[config.mk]
export PLATFORM = ihp-sg13g2
export DESIGN_NAME = lcd_timing
export DESIGN_NICKNAME = d
export VERILOG_FILES = /design/src/rtl/video_types_pkg.sv /design/src/rtl/lcd_timing.sv
export SDC_FILE = /design/constraint.sdc
export NUM_CORES = 1
export LEC_CHECK = 0
export ABC_CLOCK_PERIOD_IN_PS = 1250
export BUFFER_PORTS_ARGS = -buffer_cell sg13g2_buf_2
export CAP_MARGIN = 15
export CORE_MARGIN = 25
export CORE_UTILIZATION = 38
export CTS_BUF_LIST = sg13g2_buf_8
export CTS_CLUSTER_SIZE = 4
export DETAILED_ROUTE_END_ITERATION = 16
export HOLD_SLACK_MARGIN = 0.02
export PLACE_DENSITY_LB_ADDON = 0.08
export SYNTH_ARGS = -nofsm -noshare
export SYNTH_HDL_FRONTEND = slang
export SYNTH_SLANG_ARGS = --single-unit
[constraint.sdc]
create_clock -name clk -period 1.25 [get_ports clk]
set_input_delay 0.1875 -clock clk [delete_from_list [all_inputs] [get_ports clk]]
set_output_delay 0.1875 -clock clk [all_outputs]
set_load 0.02 [all_outputs]
[src/rtl/video_types_pkg.sv]
// Shared video constants, register addresses and PPU mode encoding for the
// scanline timing generator and the renderer downstream of it.
package video_types;

  localparam int unsigned DOTS_PER_LINE   = 456;
  localparam int unsigned LINES_PER_FRAME = 154;
  localparam int unsigned VISIBLE_LINES   = 144;
  localparam int unsigned OAM_DOTS        = 80;
  localparam int unsigned XFER_DOTS       = 172;

  localparam logic [15:0] STAT_ADDR = 16'hFF41;
  localparam logic [15:0] LY_ADDR   = 16'hFF44;
  localparam logic [15:0] LYC_ADDR  = 16'hFF45;

  typedef enum logic [1:0] {
    HBLANK   = 2'd0,
    VBLANK   = 2'd1,
    OAM_SCAN = 2'd2,
    TRANSFER = 2'd3
  } lcd_mode_t;

endpackage

[src/rtl/lcd_timing.sv]
// Dot/line timing generator: PPU mode, drawline/frame strobes, VBlank and STAT
// interrupts, and the STAT/LY/LYC registers.
module lcd_timing #(
  parameter int unsigned DOTS_PER_LINE   = video_types::DOTS_PER_LINE,
  parameter int unsigned LINES_PER_FRAME = video_types::LINES_PER_FRAME,
  parameter int unsigned VISIBLE_LINES   = video_types::VISIBLE_LINES,
  parameter int unsigned OAM_DOTS        = video_types::OAM_DOTS,
  parameter int unsigned XFER_DOTS       = video_types::XFER_DOTS
) (
  input  logic        clk,
  input  logic        reset,
  input  logic        lcd_enable,
  input  logic [15:0] reg_addr,
  input  logic        reg_wr,
  input  logic        reg_rd,
  input  logic [7:0]  reg_wdata,
  output logic [7:0]  reg_rdata,
  output logic        reg_oe,
  output logic        drawline,
  output logic        frame_start,
  output logic [1:0]  mode,
  output logic [7:0]  ly,
  output logic        vblank_irq,
  output logic        stat_irq
);
  import video_types::*;

  logic [8:0] dot_q, dot_d;
  logic [7:0] ly_q, ly_d;
  logic [7:0] lyc_q, lyc_d;
  logic [3:0] en_q, en_d;
  logic       active_q, active_d;
  lcd_mode_t  mode_q, mode_d;
  logic       drawline_q, drawline_d;
  logic       frame_start_q, frame_start_d;
  logic       vblank_q, vblank_d;
  logic       cond_q, cond_d;
  logic       coin, cond;

  // Mode and strobes are computed from the next dot/ly so the registered
  // outputs line up with the counter values of the same cycle.
  always_comb begin
    active_d = lcd_enable;
    dot_d    = '0;
    ly_d     = '0;
    if (lcd_enable && active_q) begin
      if (dot_q == 9'(DOTS_PER_LINE - 1)) begin
        ly_d = (ly_q == 8'(LINES_PER_FRAME - 1)) ? '0 : ly_q + 8'd1;
      end else begin
        dot_d = dot_q + 9'd1;
        ly_d  = ly_q;
      end
    end

    mode_d = HBLANK;
    if (active_d) begin
      if (ly_d >= 8'(VISIBLE_LINES))               mode_d = VBLANK;
      else if (dot_d < 9'(OAM_DOTS))               mode_d = OAM_SCAN;
      else if (dot_d < 9'(OAM_DOTS + XFER_DOTS))   mode_d = TRANSFER;
      else                                         mode_d = HBLANK;
    end

    drawline_d    = active_d && (ly_d < 8'(VISIBLE_LINES)) && (dot_d == 9'(OAM_DOTS));
    frame_start_d = active_d && (ly_d == '0) && (dot_d == '0);
    vblank_d      = active_d && (ly_d == 8'(VISIBLE_LINES)) && (dot_d == '0);
  end

  always_comb begin
    en_d  = en_q;
    lyc_d = lyc_q;
    if (reg_wr && reg_addr == STAT_ADDR) en_d  = reg_wdata[6:3];
    if (reg_wr && reg_addr == LYC_ADDR)  lyc_d = reg_wdata;
  end

  // Gated by active_q so a disabled LCD never raises STAT.
  always_comb begin
    coin   = (ly_q == lyc_q);
    cond   = active_q & ((en_q[3] & coin) |
                         (en_q[2] & (mode_q == OAM_SCAN)) |
                         (en_q[1] & (mode_q == VBLANK)) |
                         (en_q[0] & (mode_q == HBLANK)));
    cond_d = cond;
  end

  always_ff @(posedge clk or posedge reset) begin
    if (reset) begin
      dot_q         <= '0;
      ly_q          <= '0;
      lyc_q         <= '0;
      en_q          <= '0;
      active_q      <= 1'b0;
      mode_q        <= HBLANK;
      drawline_q    <= 1'b0;
      frame_start_q <= 1'b0;
      vblank_q      <= 1'b0;
      cond_q        <= 1'b0;
    end else begin
      dot_q         <= dot_d;
      ly_q          <= ly_d;
      lyc_q         <= lyc_d;
      en_q          <= en_d;
      active_q      <= active_d;
      mode_q        <= mode_d;
      drawline_q    <= drawline_d;
      frame_start_q <= frame_start_d;
      vblank_q      <= vblank_d;
      cond_q        <= cond_d;
    end
  end

  always_comb begin
    reg_oe    = 1'b0;
    reg_rdata = '0;
    if (reg_rd) begin
      case (reg_addr)
        STAT_ADDR: begin reg_oe = 1'b1; reg_rdata = {1'b1, en_q, coin, mode_q}; end
        LY_ADDR:   begin reg_oe = 1'b1; reg_rdata = ly_q;  end
        LYC_ADDR:  begin reg_oe = 1'b1; reg_rdata = lyc_q; end
        default:   begin reg_oe = 1'b0; reg_rdata = '0;    end
      endcase
    end
  end

  assign drawline    = drawline_q;
  assign frame_start = frame_start_q;
  assign vblank_irq  = vblank_q;
  assign stat_irq    = cond & ~cond_q;
  assign mode        = mode_q;
  assign ly          = ly_q;

endmodule

==> results of run 1 <==
==> placed cells by master, fill, tap and decap left out, drive strengths merged, types with 8 or more instances in the layout <==
master	count
dfrbpq	36
o21ai	9
a21oi	10
nand4	13
inv	16
nand2	17
nor2	20
buf	159
mux2	20
nor2b	16
xnor2	14
and2	8
==> routing by layer <==
layer	track usage (%)	up-vias	routed length (µm)
Metal5	0	-	7
Metal4	0	4	178
Metal3	9.81	41	4840
Metal2	14.6	1028	5080
Metal1	-	1186	-
==> registers in the layout, indices dropped and copies added, names as in the netlist <==
signal / count
active_q: 1
cond_q: 1
dot_q: 9
drawline: 1
en_q: 4
frame_start: 1
ly: 8
lyc_q: 8
mode: 2
vblank_irq: 1
==> worst max-delay path, delay by kind of cell, from the launching register on <==
family / cells / cell delay [ns]
simple gates: 4 / 0.42
flops: 1 / 0.18
buf+inv: 2 / 0.16
compound gates: 1 / 0.12
xor+xnor: 1 / 0.09
==> layout make-up <==
class | instances | area share (%)
flip-flops and latches | 36 | 31.5
inverters | 9 | 0.894
multi-input cells | 183 | 37.8
repair buffers | 150 | 25.4
clock inverters | 7 | 0.670
clock buffers | 9 | 3.73
==> timing repair <==
action	4_1_cts	5_1_grt
pin swaps	21	18
setup endpoints to repair	17	19
gates resized for setup	30	15
setup buffers	23	3
==> logic make-up (layout without fill, tap and decap cells) <==
kind of cell / Yosys count / count (layout) / share of synthesized area (%)
AO/OA/AOI/OAI: 33 / 33 / 8.71
buffers and inverters: 23 / 175 / 5.17
XOR/XNOR: 20 / 20 / 7.19
multiplexers: 20 / 20 / 9.03
flip-flops: 36 / 36 / 43.7
AND/OR/NAND/NOR: 110 / 110 / 26.2
==> worst paths after layout <==
check                                   start                     to  depth (start not counted)
min in group asynchronous               reset  frame_start$_DFF_PP0_                          2
max in group asynchronous               reset   lyc_q[5]$_DFFE_PP0P_                          4
setup / recovery              ly[3]$_DFF_PP0_               stat_irq                          8
setup reg to reg              ly[1]$_DFF_PP0_   vblank_irq$_DFF_PP0_                          7
hold reg to reg            active_q$_DFF_PP0_       cond_q$_DFF_PP0_                          1
hold / removal                     lcd_enable     active_q$_DFF_PP0_                          1
==> power by group <==
| part | switching, mW | internal [mW] | total, mW |
|---|---|---|---|
| Clock | 0.345 | 0.545 | 0.890 |
| Combinational | 0.0520 | 0.0632 | 0.115 |
| Sequential | 0.00523 | 1.57 | 1.57 |
==> metrics.md, run 1 <==
| Metric | Value |
|---|---|
| Reg-to-reg slack, setup | `-0.03 ns` |
| Pwr per Cell Area | `454 nW/µm²` |
| Rows | `26` |
| Post-Syn Nets | `271` |
| Worst EP required | `1.06 ns` |
| Worst Skew | `0.00784 ns` |
| Pre-CTS setup slack | `-0.130 ns` |
| Worst skew pair latency | `0.18 ns` |
| Max-cap violations | `0` |
| Remaining global-route overflow | `0` |
| Number of global-route vias before repair | `2375` |
| I/O Buffers | `51` |
| FF/Latch Area | `1790 µm²` |
| Via density | `5.73` |
| RePlAce Congestion | `0.583` |
| Mapped Area | `4040 µm²` |
| Failing checks | `setup timing` |
| Minimum clock period | `1.33 ns` |
| Tot GR Track Use | `5.98%` |
| ANT nets after route | `0` |
| Worst-path clk slew | `0.03 ns` |
| Critical Path End Type | `output port` |
| Crit path max fanout | `2` |
| Total I/O pin count | `52` |
| H-tree levels | `3` |
| Die Height | `153 µm` |
| Ranking of synthesized cells by area | `dfrbpq_1, mux2_1, xnor2_1` |
| WL/cell | `25.6 µm` |
| Overall power | `2.58 mW` |
| Antenna fix cells | `0` |
| Vias | `2259` |
| Crit path cell chain | `buf_2 > xnor2_1 > nand4_1 > nor2_1 > a221oi_1 > nor2b_1 > nor2b_2 > buf_8` |
| RSZ-0062 raised after global routing | `yes` |
| First-pass GRT wire length | `15.5 mm` |
| CTS tree | `done` |
| Drt first-iter violations | `137` |
| Yosys warnings | `1` |
| Final Worst Setup Slack | `-0.0846 ns` |
| Initial Util | `40.2%` |
| Antenna violations before repair | `0` |
| Final Max Slew Viols | `0` |
| Top_reg_cell synth | `dfrbpq_1` |
| Layout cell share with drive strength beyond 1 | `33.0%` |
| Max-fanout violation count | `0` |
| Avg Inst Size Synth | `16.7 µm²` |
| Final setup viols | `11` |
| Cell taking the most area after synthesis | `dfrbpq_1` |
| Startpoint Class | `flip-flop` |
| Final worst path period share | `107%` |
| P_leak | `306 nW` |
| Worst path max stage delay | `0.18 ns` |
| N_taps | `0` |
| # hold bufs at CTS | `0` |
| Status | `finished, violations left` |
| Synth cell types | `37` |
| Most numerous cell in the Yosys netlist | `dfrbpq_1` |
| Hold slack | `0.130 ns` |
| Util after Layout | `56.6%` |
| Nets | `418` |
| Synthesized flop and latch total | `36` |
| Width of the die | `153 µm` |
| Hold Vio Cnt, Final | `0` |
| Multi-input gate area | `2150 µm²` |
| Sequential-to-total area share from yosys stat | `43.7%` |
| Sink Count | `36` |
| Core Footprint | `10000 µm²` |
| Worst-Margin Slew | `0.222 ns` |
| Max frequency | `749 MHz` |
| CTS root buffer | `buf_8` |
| Share of the synthesized area in the top cell type | `43.7%` |
| Placed Area | `5040 µm²` |
| Pin count of the biggest net entering global routing | `9` |
| DRC | `0` |
| Post-Syn Instances | `242` |
| Hold crit path type | `input pin to flip-flop` |
| Layout area overhead | `40.8%` |
| Crit path DAT | `1.15 ns` |
| Final wirelength | `10.1 mm` |
| Fill cells | `576` |
| Clock Tree Buf Depth | `2` |
| Final HPWL DP | `7.82 mm` |
| Max IR drop VDD | `5300 µV` |
| Die ar. | `23400 µm²` |
| Drt first pass iters | `4` |
| Slew HR | `91.1%` |
| CP max-delay cell | `dfrbpq_2` |
| Total CTS buffers | `9` |
| Post-Place Cells | `355` |
| Commonest cells in the netlist | `dfrbpq_1, mux2_1, nor2_1` |
| Final cell count without fillers | `394` |
| Setup TNS | `-0.287 ns` |
| Kind of critical path | `flip-flop to output port` |
| Fin area | `5680 µm²` |
Note: power is estimated with default switching activity, not from simulation.
==> inputs of run 2 (changes only) <==
MAX_ROUTING_LAYER = Metal4   (was unset)
==> metrics.md, run 2 (synthesized netlist as in run 1, its figures left out) <==
| Metric | Value |
|---|---|
| Via density | `5.64` |
| Final Worst Setup Slack | `-0.0845 ns` |
| R2R depth | `7` |
| P_leak | `306 nW` |
| RePlAce Congestion | `0.730` |
| Nets | `418` |
| Remaining global-route overflow | `0` |
| Tot GR Track Use | `8.30%` |
| Pin count of the biggest net entering global routing | `9` |
| Hold slack | `0.131 ns` |
| Worst path max stage delay | `0.18 ns` |
| H-tree levels | `3` |
| Status | `finished, violations left` |
| CTS tree | `done` |
| Reg-to-reg slack, setup | `-0.04 ns` |
| CP max-delay cell | `dfrbpq_2` |
| Number of global-route vias before repair | `2398` |
| Rows | `26` |
| Clock Tree Buf Depth | `2` |
| Worst setup path startpoint | `ly[3]$_DFF_PP0_` |
| Slew HR | `91.0%` |
| Max reg flops | `9` |
| Kind of critical path | `flip-flop to output port` |
| Min-Delay Endpoint | `active_q$_DFF_PP0_` |
| Initial Util | `40.2%` |
| Pre-CTS setup slack | `-0.130 ns` |
| Drt first pass iters | `4` |
| Pwr per Cell Area | `453 nW/µm²` |
| Final HPWL DP | `7.82 mm` |
| Width of the die | `153 µm` |
| Sink Count | `36` |
| Min-delay src | `lcd_enable` |
| Metal3 Wirelength | `4.82 mm` |
| DRC | `0` |
| Commonest non-fill, non-tap cell in the layout | `buf_1` |
| Max IR drop VDD | `5310 µV` |
| First-pass GRT wire length | `15.5 mm` |
| I/O Buffers | `51` |
| Hold path depth | `1` |
| Drt first-iter violations | `116` |
| Final wirelength | `10.1 mm` |
| Reg2Reg Capture Point | `vblank_irq$_DFF_PP0_` |
| Final setup viols | `12` |
| Layout area overhead | `40.8%` |
| Failing checks | `setup timing` |
| Crit path max fanout | `2` |
| Fin area | `5680 µm²` |
| Final worst path period share | `107%` |
| Core Footprint | `10000 µm²` |
| Worst-path clk slew | `0.03 ns` |
| Total CTS buffers | `9` |
| Vias | `2224` |
| Layout cell share with drive strength beyond 1 | `33.0%` |
| Worst EP required | `1.06 ns` |
| CTS root buffer | `buf_8` |
| Crit path DAT | `1.15 ns` |
| Startpoint Class | `flip-flop` |
| Worst Skew | `0.00720 ns` |
| Die Height | `153 µm` |
| Critical Path End Type | `output port` |
| WL/cell | `25.6 µm` |
| RSZ-0062 raised after global routing | `yes` |
| Minimum clock period | `1.33 ns` |
| Fill cells | `576` |
| Commonest cells after routing, fill and taps aside | `buf_1, buf_2, dfrbpq_1` |
| Final Max Slew Viols | `0` |
| Hold crit path type | `input pin to flip-flop` |
| Buf+Inv Stages, Crit Path | `2` |
| Antenna violations before repair | `0` |
| N_taps | `0` |
| Antenna fix cells | `0` |
| Util after Layout | `56.6%` |
| Top routing layer in use | `Metal4` |
| Crit path cell chain | `buf_2 > xnor2_1 > nand4_1 > nor2_1 > a221oi_1 > nor2b_1 > nor2b_2 > buf_8` |
| Max-fanout violation count | `0` |
| Hold Vio Cnt, Final | `0` |
| ANT nets after route | `0` |
| Max-cap violations | `0` |
| Worst-Margin Slew | `0.224 ns` |
| Die ar. | `23400 µm²` |
| Worst r2r src | `dot_q[8]$_DFF_PP0_` |
| Max frequency | `749 MHz` |
| Largest register by flop count | `dot_q` |
| Top delay family on crit path | `simple AND/OR/NAND/NOR gates` |
| Metal2 wire length | `5.07 mm` |
| Placed Area | `5040 µm²` |
| Metal4 wire length | `215 µm` |
| Worst skew pair latency | `0.18 ns` |
| Total I/O pin count | `52` |
-- run 2: cell counts in the layout (fill, tap and decap cells not counted) --
No cell type changed its count.
-- run 2: where the power goes --
group	switching (mW)	total [mW]	internal, mW
combinational	0.0520	0.115	0.0632
sequential	0.00525	1.57	1.57
clock	0.341	0.886	0.545
total	0.399	2.57	2.18
-- run 2: worst reg2reg max path: stages, from the launching register on --
cell	delay, ns
dfrbpq_1	0.17
nor2b_2	0.13
buf_2	0.11
nand4_1	0.15
o21ai_1	0.17
inv_2	0.06
a221oi_1	0.18
and4_1	0.19
-- run 2: per-stage QoR --
step	TNS [ns]	power, mW	cells
floorplan	-0.0756	1.63	242
global placement	-0.977	1.69	355
detailed placement	-1.40	1.69	355
CTS	-0.251	2.59	393
global route	-1.80	2.66	394
finish	-0.290	2.57	394
-- run 2: layout make-up --
cell class                      count  area [µm²]  area share (%)
Inverter                            9        50.8           0.894
Clock inverter                      7        38.1           0.670
Multi-Input combinational cell    183        2150            37.8
Clock buffer                        9         212            3.73
Timing Repair Buffer              150        1450            25.4
Sequential cell                    36        1790            31.5
-- run 2: what timing repair did --
action	4_1_cts	5_1_grt
setup endpoints to repair	17	19
pin swaps	21	18
setup buffers	23	3
endpoints found under the hold margin	0	0
resized for setup	30	15
hold buffers	0	0
-- run 2: worst max path at each step --
stage,depth (start not counted),slack [ns],to
2_1_floorplan,7,-0.04,vblank_irq$_DFF_PP0_
3_3_place_gp,7,-0.08,vblank_irq$_DFF_PP0_
3_5_place_dp,7,-0.13,vblank_irq$_DFF_PP0_
4_1_cts,8,-0.12,stat_irq
5_1_grt,7,-0.20,stat_irq
6_report,8,-0.08,stat_irq
-- run 2: per-layer routing --
layer	GRT usage [%]	vias up
Metal5	-	-
Metal4	0.0577	0
Metal3	9.80	40
Metal2	14.6	997
Metal1	-	1187
